==> config.mk <==
export PLATFORM = asap7
export DESIGN_NAME = if_stage
export DESIGN_NICKNAME = d
export VERILOG_FILES = /design/src/rtl/if_stage.sv
export SDC_FILE = /design/constraint.sdc
export NUM_CORES = 1
export LEC_CHECK = 0
export ABC_AREA = 0
export BUFFER_PORTS_ARGS = -buffer_cell BUFx2_ASAP7_75t_R
export CORE_ASPECT_RATIO = 2
export CORE_MARGIN = 1.2
export CORE_UTILIZATION = 55
export CORNER = BC
export DETAILED_ROUTE_END_ITERATION = 12
export PLACE_DENSITY_LB_ADDON = 0.12
export SLEW_MARGIN = 20
export SYNTH_ARGS = -nofsm -noshare
export SYNTH_HDL_FRONTEND = slang
export SYNTH_SLANG_ARGS = --single-unit
export TNS_END_PERCENT = 20
==> constraint.sdc <==
# times in ps, capacitances in fF
create_clock -name clk -period 330 [get_ports clk]
set_input_delay 66 -clock clk [delete_from_list [all_inputs] [get_ports clk]]
set_output_delay 66 -clock clk [all_outputs]
set_load 3 [all_outputs]
==> src/rtl/if_stage.sv <==
// Instruction-fetch stage: PC register, next-PC select and IF/ID pipeline register.
// Optional fetch/stall performance counters are enabled by defining IF_PERF_CNT_EN.
module if_stage #(
   parameter logic [31:0] RESET_PC = 32'h0000_0000,
   parameter logic [31:0] NOP_WORD = 32'h0000_0000
) (
   input  logic        clk,
   input  logic        Reset,
   input  logic        Stall,
   input  logic        Flush,
   input  logic        BranchTaken,
   input  logic [31:0] BranchTarget,
   input  logic        Jump,
   input  logic [25:0] JumpAddr,
   input  logic [31:0] Instr,
   output logic [7:0]  ImAdr,
   output logic [31:0] PC,
   output logic [31:0] IfId_Instr,
   output logic [31:0] IfId_Pc4,
   output logic        IfId_Valid
`ifdef IF_PERF_CNT_EN
   ,
   output logic [31:0] FetchCnt,
   output logic [31:0] StallCnt
`endif
);

   logic [31:0] pc_q, pc_d;
   logic [31:0] pc_plus4;
   logic [31:0] ifid_instr_q, ifid_instr_d;
   logic [31:0] ifid_pc4_q, ifid_pc4_d;
   logic        ifid_valid_q, ifid_valid_d;
   logic        redirect;
   logic        bubble;
   logic        load;
   logic        unused_target_bits;

   assign unused_target_bits = ^BranchTarget[1:0];

   always_comb begin
      pc_plus4 = pc_q + 32'd4;
      redirect = BranchTaken | Jump;
      // A stalled redirect is dropped; the decode stage re-presents it next cycle.
      bubble   = Flush | (redirect & ~Stall);
      load     = ~bubble & ~Stall;

      pc_d = pc_plus4;
      if (Stall)
         pc_d = pc_q;
      else if (BranchTaken)
         pc_d = {BranchTarget[31:2], 2'b00};
      else if (Jump)
         pc_d = {ifid_pc4_q[31:28], JumpAddr, 2'b00};

      ifid_instr_d = ifid_instr_q;
      ifid_pc4_d   = ifid_pc4_q;
      ifid_valid_d = ifid_valid_q;
      if (bubble) begin
         ifid_instr_d = NOP_WORD;
         ifid_pc4_d   = '0;
         ifid_valid_d = 1'b0;
      end else if (load) begin
         ifid_instr_d = Instr;
         ifid_pc4_d   = pc_plus4;
         ifid_valid_d = 1'b1;
      end
   end

   always_ff @(posedge clk) begin
      if (Reset) begin
         pc_q         <= RESET_PC;
         ifid_instr_q <= NOP_WORD;
         ifid_pc4_q   <= '0;
         ifid_valid_q <= 1'b0;
      end else begin
         pc_q         <= pc_d;
         ifid_instr_q <= ifid_instr_d;
         ifid_pc4_q   <= ifid_pc4_d;
         ifid_valid_q <= ifid_valid_d;
      end
   end

   assign ImAdr      = pc_q[9:2];
   assign PC         = pc_q;
   assign IfId_Instr = ifid_instr_q;
   assign IfId_Pc4   = ifid_pc4_q;
   assign IfId_Valid = ifid_valid_q;

`ifdef IF_PERF_CNT_EN
   logic [31:0] fetch_cnt_q, fetch_cnt_d;
   logic [31:0] stall_cnt_q, stall_cnt_d;

   always_comb begin
      fetch_cnt_d = fetch_cnt_q + {31'd0, load};
      stall_cnt_d = stall_cnt_q + {31'd0, Stall};
   end

   always_ff @(posedge clk) begin
      if (Reset) begin
         fetch_cnt_q <= '0;
         stall_cnt_q <= '0;
      end else begin
         fetch_cnt_q <= fetch_cnt_d;
         stall_cnt_q <= stall_cnt_d;
      end
   end

   assign FetchCnt = fetch_cnt_q;
   assign StallCnt = stall_cnt_q;
`endif

endmodule

==> out/results.txt, run 1 <==
Status - finished, final reports clean
Total number of vias - 6100
Req. time, crit path - 379 ps
N_diodes - 0
Register area share after synthesis - 37.1%
Final setup fails - 0
Post-route DRC - 0
Hold Vio Cnt, Final - 0
Vias in the first global route - 5881
Async S/R FF share, synth - 0%
Resized cells post-CTS - 0
Root Buffer - BUFx4
Crit path max fanout - 16
Syn Std Cell Area - 73.2 sq um
Final net count - 853
Pleak - 53.7 nW
Slew headroom - 50.7%
Max_cap viols - 0
Initial Util - 56.7%
Final GP Congestion - 0.571
Cell Pwr Density - 11200 nW/um^2
Core ar. - 129 sq um
Depth of the worst hold-timing path - 2
CTS Buf Count - 9
Worst min-delay path class - primary input to flop
Clock Latency Late Sink - 50 ps
Worst slew pin tran - 158 ps
Largest net degree at the start of global routing - 65
Setup clock skew after layout - 4.03 ps
Most frequent cells after synthesis - INVx1 (107), DFFHQNx1 (93), OA21x2 (86), BUFx2 (51), AO21x1 (37)
Area leader, netlist - DFFHQNx1
Fill cells - 763
Ys Warns - 1
Detail Placement HPWL - 1.48 mm
Dominant cells by area after synthesis - DFFHQNx1 (37%), OA21x2 (12%), INVx1 (6.4%)
Overflow after GRT - 0
Vias/cell - 6.93
Reg2reg end - IfId_Pc4[25]
Setup slack, reg-to-reg - 78 ps
R2R depth - 5
Cts hold-fix bufs - 0
CTS tree - done
Clock Sinks - 93
Top-count cell post-synth - INVx1
Synth cell types - 33
Routed len/inst - 2.14 microns
Hold path endpoint - PC[2]
Yosys top cell area share - 37.1%
Fin. max-slew vios - 0
Total GRT Usage - 11.4%
Hold Startpoint - Reset
First-pass GRT wire length - 2.90 mm
Final min period - 252 ps
Worst IR Drop VDD - 3670 uV
Die width - 10.6 microns
CP startpoint - PC[3]
Pwr Total - 1.02 mW
I/O pin total - 201
CTS H-tree lvls - 3
Clock buffer depth - 2
Total Wirelength - 1.88 mm
Tcrit/Tclk final - 76.2%
Arrival @ worst endpoint - 300 ps
# Post-CTS Setup Buffers - 0
Detailed-router iteration count before antenna repair - 4
Syn Inst Count - 595
Final ANT Viol Nets - 0
Initial DRC Count - 122
#FFs+latches synth - 93
Unrepaired setup endpoints after global routing - false
Crit. End Element - flop
Post-synth top flop - DFFHQNx1
P&R area growth vs syn - 23.5%
Die height - 18.7 microns
CTS clk-pin slew, worst paths - 23 ps
DIE AREA - 198 sq um
Critical path class - flop to flop
FMAX - 3.98 GHz
Port Buffers - 194
Layout cell share with drive strength beyond 1 - 49.2%
Setup TNS after final layout - 0 ps
Startpoint types - flop
Mean post-synth cell area - 0.123 sq um
Worst R2R Start - PC[3]
Core Rows - 59
==> flip-flops by register name (all words and copies together), names as in the netlist <==
name,flops
IfId_Instr,32
IfId_Valid,1
PC,30
IfId_Pc4,30
==> routing by layer <==
layer  part of all wire [%]  track usage (%)  routed length, microns
M7                        0                0                       0
M6                        0                0                       0
M5                      6.3             4.56                     118
M4                      9.4             3.42                     177
M3                       51             24.8                     967
M2                       33             22.3                     621
==> layout make-up <==
| cell class | count | area [sq um] | area share (%) |
|---|---|---|---|
| multi-input combinational | 337 | 36.9 | 40.8 |
| clock buffer | 12 | 1.87 | 2.07 |
| tap | 118 | 3.44 | 3.81 |
| clock inverter | 4 | 0.933 | 1.03 |
| sequential | 93 | 27.1 | 30.0 |
| timing repair buffer | 205 | 15.3 | 16.9 |
| inverter | 107 | 4.68 | 5.18 |
| tie | 4 | 0.175 | 0.194 |
==> worst max-delay path by stage <==
stage / slack, ps / cells after the start / to
finish: 78 / 5 / IfId_Pc4[25]
floorplan: 102 / 7 / IfId_Pc4[19]
detailed placement: 67 / 5 / IfId_Pc4[27]
global placement: 69 / 5 / IfId_Pc4[27]
global route: 74 / 5 / IfId_Pc4[25]
CTS: 82 / 5 / IfId_Pc4[25]
==> power by group <==
group          switching (mW)  internal, mW
Clock                   0.171         0.163
Sequential             0.0224         0.447
Combinational           0.106         0.106
==> metrics by stage <==
stage / util [%] / instance area (sq um) / instances / setup slack, ps / hold WS, ps
2_1_floorplan: - / 73.3 / 598 / 102 / 39.6
3_3_place_gp: 67.9 / 87.6 / 864 / 69.4 / 41.4
3_5_place_dp: 67.9 / 87.6 / 864 / 67.4 / 41.5
4_1_cts: 70.0 / 90.4 / 880 / 81.6 / 31.2
5_1_grt: 70.0 / 90.4 / 880 / 74.2 / 30.9
6_report: 70.0 / 90.4 / 880 / 78.4 / 31.6
==> worst max-delay path, stage by stage, from the launching register on <==
cell	delay (ps)
DFFHQNx1	51
OR4x1	53
OR3x2	55
OR3x1	37
AO21x1	20
OA211x2	27
==> cell families after synthesis <==
| family | after synthesis | share of synthesized area, % |
|---|---|---|
| AOI/OAI and AO/OA | 213 | 33.2 |
| buffers and inverters | 164 | 12.5 |
| and+or+nand+nor | 108 | 13.6 |
| DFF | 93 | 37.1 |
| xor gates and xnor gates | 16 | 3.59 |
| other | 1 | 0.0598 |
==> layout by cell type (no fill, tap or decap), types with 2 or more instances in the layout <==
cell          netlist  final
AND2x2              9      9
AND3x1             11     11
AO21x1             37     37
AO221x1            17     17
AO22x1              2      2
AO32x1              4      4
AOI211x1            4      4
AOI21x1             8      8
AOI221x1            9      9
BUFx2              51    195
BUFx24              0      2
BUFx3               2      8
BUFx4               0      9
BUFx6f              4      3
CKINVDCx6p67        0      2
DFFHQNx1           93     93
INVx1             107    107
INVx6               0      2
NAND2x1            25     25
NOR2x1             14     14
NOR3x1              2      2
OA211x2            33     33
OA21x2             86     86
OAI21x1             9      9
OR2x2               9      9
OR3x1              20     20
OR4x1              12     12
OR5x1               5      5
TIELOx1             1      4
XNOR2x1             4      4
XNOR2x2            11     11
No activity file was read; power rests on OpenSTA's default activity.
==> run 2: changes to the inputs <==
--- a/config.mk
+++ b/config.mk
@@ -9,7 +9,7 @@
 export BUFFER_PORTS_ARGS = -buffer_cell BUFx2_ASAP7_75t_R
 export CORE_ASPECT_RATIO = 2
 export CORE_MARGIN = 1.2
-export CORE_UTILIZATION = 55
+export CORE_UTILIZATION = 52
 export CORNER = BC
 export DETAILED_ROUTE_END_ITERATION = 12
 export PLACE_DENSITY_LB_ADDON = 0.12
==> constraint.sdc (replaced) <==
# times in ps, capacitances in fF
create_clock -name clk -period 240 [get_ports clk]
set_input_delay 48 -clock clk [delete_from_list [all_inputs] [get_ports clk]]
set_output_delay 48 -clock clk [all_outputs]
set_load 3 [all_outputs]
==> run 2 against run 1 <==
Core utilization down 3.1 points. Sequential share of layout area shrank 0.44 points. Clock skew fell by 0.58 ps. Cell count increased by 2.8%. Worst setup slack worse by 59 ps. Clock power grew 24%. Worst hold slack lost 11 ps. Non-clock buffer count increased by 21. Sequential power grew 36%. Register-to-register slack worse by 59 ps. Critical path type unchanged.
==> out/results.txt, run 2 (same netlist as run 1, synthesis figures left out) <==
Core Rows - 61
Clock buffer depth - 2
Most frequent cells in the layout - BUFx2 (194), INVx1 (107), DFFHQNx1 (93), OA21x2 (86), AO21x1 (37)
Clock Sinks - 93
Die width - 10.8 microns
Core ar. - 137 sq um
Critical path class - flop to flop
First-pass GRT wire length - 2.99 mm
Worst IR Drop VDD - 4860 uV
Hold Vio Cnt, Final - 0
Setup TNS after final layout - 0 ps
Area after DPL - 89.6 sq um
Max_cap viols - 0
Detail Placement HPWL - 1.54 mm
Total GRT Usage - 11.3%
Non-Filler Instances - 905
Fin area - 91.7 sq um
Fill cells - 804
Vias/cell - 6.70
Startpoint types - flop
Largest net degree at the start of global routing - 57
CTS tree - done
I/O pin total - 201
Resized cells post-CTS - 0
Die height - 19.2 microns
Root Buffer - BUFx4
Commonest non-fill, non-tap cell in the layout - BUFx2
Detailed-router iteration count before antenna repair - 4
Final ANT Viol Nets - 0
Initial Util - 53.4%
Setup clock skew after layout - 3.45 ps
Crit. End Element - flop
FMAX - 4.53 GHz
Arrival @ worst endpoint - 258 ps
CTS clk-pin slew, worst paths - 21 ps
DP Worst Slack - 25.8 ps
Final GP Congestion - 0.553
Cell Pwr Density - 14900 nW/um^2
Crit path max fanout - 12
CTS H-tree lvls - 3
# Post-CTS Setup Buffers - 0
Routed len/inst - 2.14 microns
Final setup fails - 0
CTS Buf Count - 9
Worst slew pin tran - 91.0 ps
Placed cell count - 889
Pwr Total - 1.36 mW
Layout cell share with drive strength beyond 1 - 50.6%
Total Wirelength - 1.94 mm
Clock Latency Late Sink - 50 ps
Slew headroom - 71.5%
Req. time, crit path - 277 ps
Cts hold-fix bufs - 0
N_diodes - 0
Pleak - 55.6 nW
Max reg flops - 32
Tcrit/Tclk final - 91.9%
Min Hold Slack - 20.7 ps
Total number of vias - 6062
Final net count - 874
Setup ws final - 19.3 ps
Initial DRC Count - 120
P&R area growth vs syn - 25.3%
Final min period - 221 ps
Status - finished, final reports clean
Port Buffers - 194
DIE AREA - 207 sq um
Overflow after GRT - 0
Unrepaired setup endpoints after global routing - false
Utilization after layout - 67.0%
Vias in the first global route - 6090
Fin. max-slew vios - 0
Post-route DRC - 0
Worst min-delay path class - primary input to flop
## run 2: per-layer routing
| layer | share of wire, % | GRT usage (%) | up-vias | wire (microns) |
|---|---|---|---|---|
| M1 | - | - | 2373 | - |
| M2 | 31 | 21.0 | 3149 | 600 |
| M3 | 52 | 25.4 | 428 | 1010 |
| M4 | 10 | 3.49 | 112 | 203 |
| M5 | 6.6 | 4.85 | 0 | 128 |
| M6 | 0 | 0 | 0 | 0 |
| M7 | 0 | 0 | - | 0 |
## run 2: worst paths after layout
| kind | depth (start not counted) | to | slack (ps) | from |
|---|---|---|---|---|
| hold / removal | 4 | PC[2] | 21 | BranchTarget[2] |
| setup / recovery | 6 | PC[29] | 19 | PC[7] |
| setup reg to reg | 6 | PC[29] | 19 | PC[7] |
| hold reg to reg | 1 | IfId_Pc4[24] | 42 | IfId_Pc4[24] |
## run 2: final cells by class
type	count	area, sq um	area share (%)
Clock inverter	3	0.262	0.286
Tap cell	122	3.56	3.88
Clock buffer	13	1.82	1.99
Multi-Input combinational cell	337	36.9	40.2
Inverter	107	4.68	5.10
Timing Repair Buffer	226	17.2	18.8
Tie cell	4	0.175	0.191
Sequential cell	93	27.1	29.6
## run 2: worst max-delay path, stage by stage (launching register included)
cell,delay (ps)
DFFHQNx1,51
OR3x1,27
OR3x2,41
BUFx6f,23
OR4x1,28
AO221x1,23
AOI221x1,12
## run 2: power by group
| group | switching, mW | internal (mW) |
|---|---|---|
| registers | 0.0230 | 0.615 |
| logic | 0.156 | 0.153 |
| clock network | 0.214 | 0.202 |
| total | 0.393 | 0.970 |
==> run 3: changes to the inputs <==
--- a/config.mk
+++ b/config.mk
@@ -6,10 +6,13 @@
 export NUM_CORES = 1
 export LEC_CHECK = 0
 export ABC_AREA = 0
+export ABC_CLOCK_PERIOD_IN_PS = 240
 export BUFFER_PORTS_ARGS = -buffer_cell BUFx2_ASAP7_75t_R
+export CELL_PAD_IN_SITES_DETAIL_PLACEMENT = 0
+export CELL_PAD_IN_SITES_GLOBAL_PLACEMENT = 2
 export CORE_ASPECT_RATIO = 2
 export CORE_MARGIN = 1.2
-export CORE_UTILIZATION = 52
+export CORE_UTILIZATION = 31
 export CORNER = BC
 export DETAILED_ROUTE_END_ITERATION = 12
 export PLACE_DENSITY_LB_ADDON = 0.12
==> run 3 against run 2 <==
First-iteration DRC count is 0.83% lower. Worst hold slack lost 2.7 ps. Cell count is 4.6% higher. Worst setup slack got worse by 2.4 ps. Cell area is 2.0% higher. Via count increased by 1.6%. Global-route usage shrank 2.9 points. Core utilization decreased by 26 points. Sequential power is 0.6% higher. Critical path type unchanged.
==> out/results.txt, run 3 (same netlist as run 1, synthesis figures left out) <==
Cts hold-fix bufs - 0
Non-Filler Instances - 947
Die height - 24.1 microns
Critical path class - flop to flop
Resized cells post-CTS - 0
Die width - 13.3 microns
Crit-path cells - OR3x1 > OR3x2 > BUFx3 > OR4x1 > AO22x1 > AOI221x1
Most frequent cells in the layout - BUFx2 (194), INVx1 (107), DFFHQNx1 (93), OA21x2 (86), AO21x1 (37)
Initial DRC Count - 119
FMAX - 4.48 GHz
Commonest non-fill, non-tap cell in the layout - BUFx2
Core Rows - 79
Max_cap viols - 0
CP bufs+invs - 1
DIE AREA - 320 sq um
Routed len/inst - 2.41 microns
Clock buffer depth - 2
Tcrit/Tclk final - 92.9%
Detailed-router iteration count before antenna repair - 4
Setup TNS after final layout - 0 ps
Slew headroom - 75.3%
CTS H-tree lvls - 3
Layout cell share with drive strength beyond 1 - 51.0%
Total GRT Usage - 8.43%
Arrival @ worst endpoint - 254 ps
Final setup fails - 0
Final min period - 223 ps
Unrepaired setup endpoints after global routing - false
CTS clk-pin slew, worst paths - 15 ps
Crit. End Element - flop
Vias/cell - 6.50
Clock Sinks - 93
Final ANT Viol Nets - 0
Clock Latency Late Sink - 43 ps
Placed cell count - 931
Worst path max stage delay - 49 ps
M2 WL - 840 microns
Fin. max-slew vios - 0
Total number of vias - 6159
Total Wirelength - 2.28 mm
CP delay by family, top - simple AND/OR/NAND/NOR gates
Fill cells - 1209
Worst min-delay path class - primary input to flop
Area of the multi-input gates - 36.9 sq um
Largest net degree at the start of global routing - 52
Startpoint types - flop
Worst slew pin tran - 79.1 ps
Post-route DRC - 0
Final net count - 880
Worst IR Drop VDD - 6790 uV
Root Buffer - BUFx8
Hold Vio Cnt, Final - 0
P&R area growth vs syn - 27.9%
Register area - 27.1 sq um
Detail Placement HPWL - 1.79 mm
Status - finished, final reports clean
Core ar. - 230 sq um
First-pass GRT wire length - 3.35 mm
N_diodes - 0
Setup clock skew after layout - 2.72 ps
I/O pin total - 201
Initial Util - 31.8%
Pleak - 56.1 nW
Routed wl M4 - 215 microns
# Post-CTS Setup Buffers - 0
Max reg flops - 32
Crit path max fanout - 11
Overflow after GRT - 0
Detail Route M3 WL - 1.15 mm
Utilization after layout - 40.6%
CTS tree - done
Port Buffers - 194
Vias in the first global route - 5825
CTS Buf Count - 9
Req. time, crit path - 270 ps
Final GP Congestion - 0.543
Cell Pwr Density - 14800 nW/um^2
Slowest-stage cell, CP - DFFHQNx1
run 3: changes by cell type in the layout (fill, tap and decap cells not counted), sizes merged:
cell,previous run,this run
CKINVDC,0,1
INV,110,113
BUF,239,241
run 3: through the flow:
step	power, mW	setup WS (ps)	hold WS (ps)	instance area (sq um)
after CTS	1.39	19.5	17.0	93.6
final	1.38	16.9	18.0	93.6
after global placement	0.977	25.0	41.6	91.2
after global routing	1.42	14.0	17.6	93.6
after detailed placement	0.978	22.7	41.0	91.2
after floorplan	0.874	24.7	39.6	73.3
run 3: worst register-to-register path, delay by kind of cell (launching register included):
kind | cells | stage delay (ps)
buf+inv | 1 | 31
flops | 1 | 49
simple gates | 3 | 96
compound gates | 2 | 34
run 3: area by class of cell:
type	count	share of cell area, %
clock inverters	7	0.857
inverters	107	5.00
multi-input cells	337	39.4
flip-flops and latches	93	29.0
clock buffers	9	1.68
well taps	158	4.92
repair buffers	232	19.0
tie cells	4	0.187
run 3: final timing paths:
kind / startpoint / endpoint / slack, ps / depth (start not counted)
hold / removal: Reset / PC[2] / 18 / 2
setup reg to reg: PC[6] / IfId_Pc4[29] / 17 / 6
setup / recovery: PC[6] / IfId_Pc4[29] / 17 / 6
hold reg to reg: IfId_Pc4[2] / IfId_Pc4[2] / 42 / 1
run 3: report_power, final:
group,internal [mW],switching (mW)
Combinational,0.155,0.160
Sequential,0.619,0.0228
Clock,0.189,0.237
run 3: routing by layer:
| layer | up-vias | GRT usage (%) | share of wire [%] |
|---|---|---|---|
| M1 | 2385 | - | - |
| M2 | 3292 | 17.0 | 37 |
| M3 | 405 | 17.9 | 50 |
| M4 | 77 | 3.42 | 9.4 |
| M5 | 0 | 2.59 | 3.5 |
| M6 | 0 | 0 | 0 |
| M7 | - | 0 | 0 |
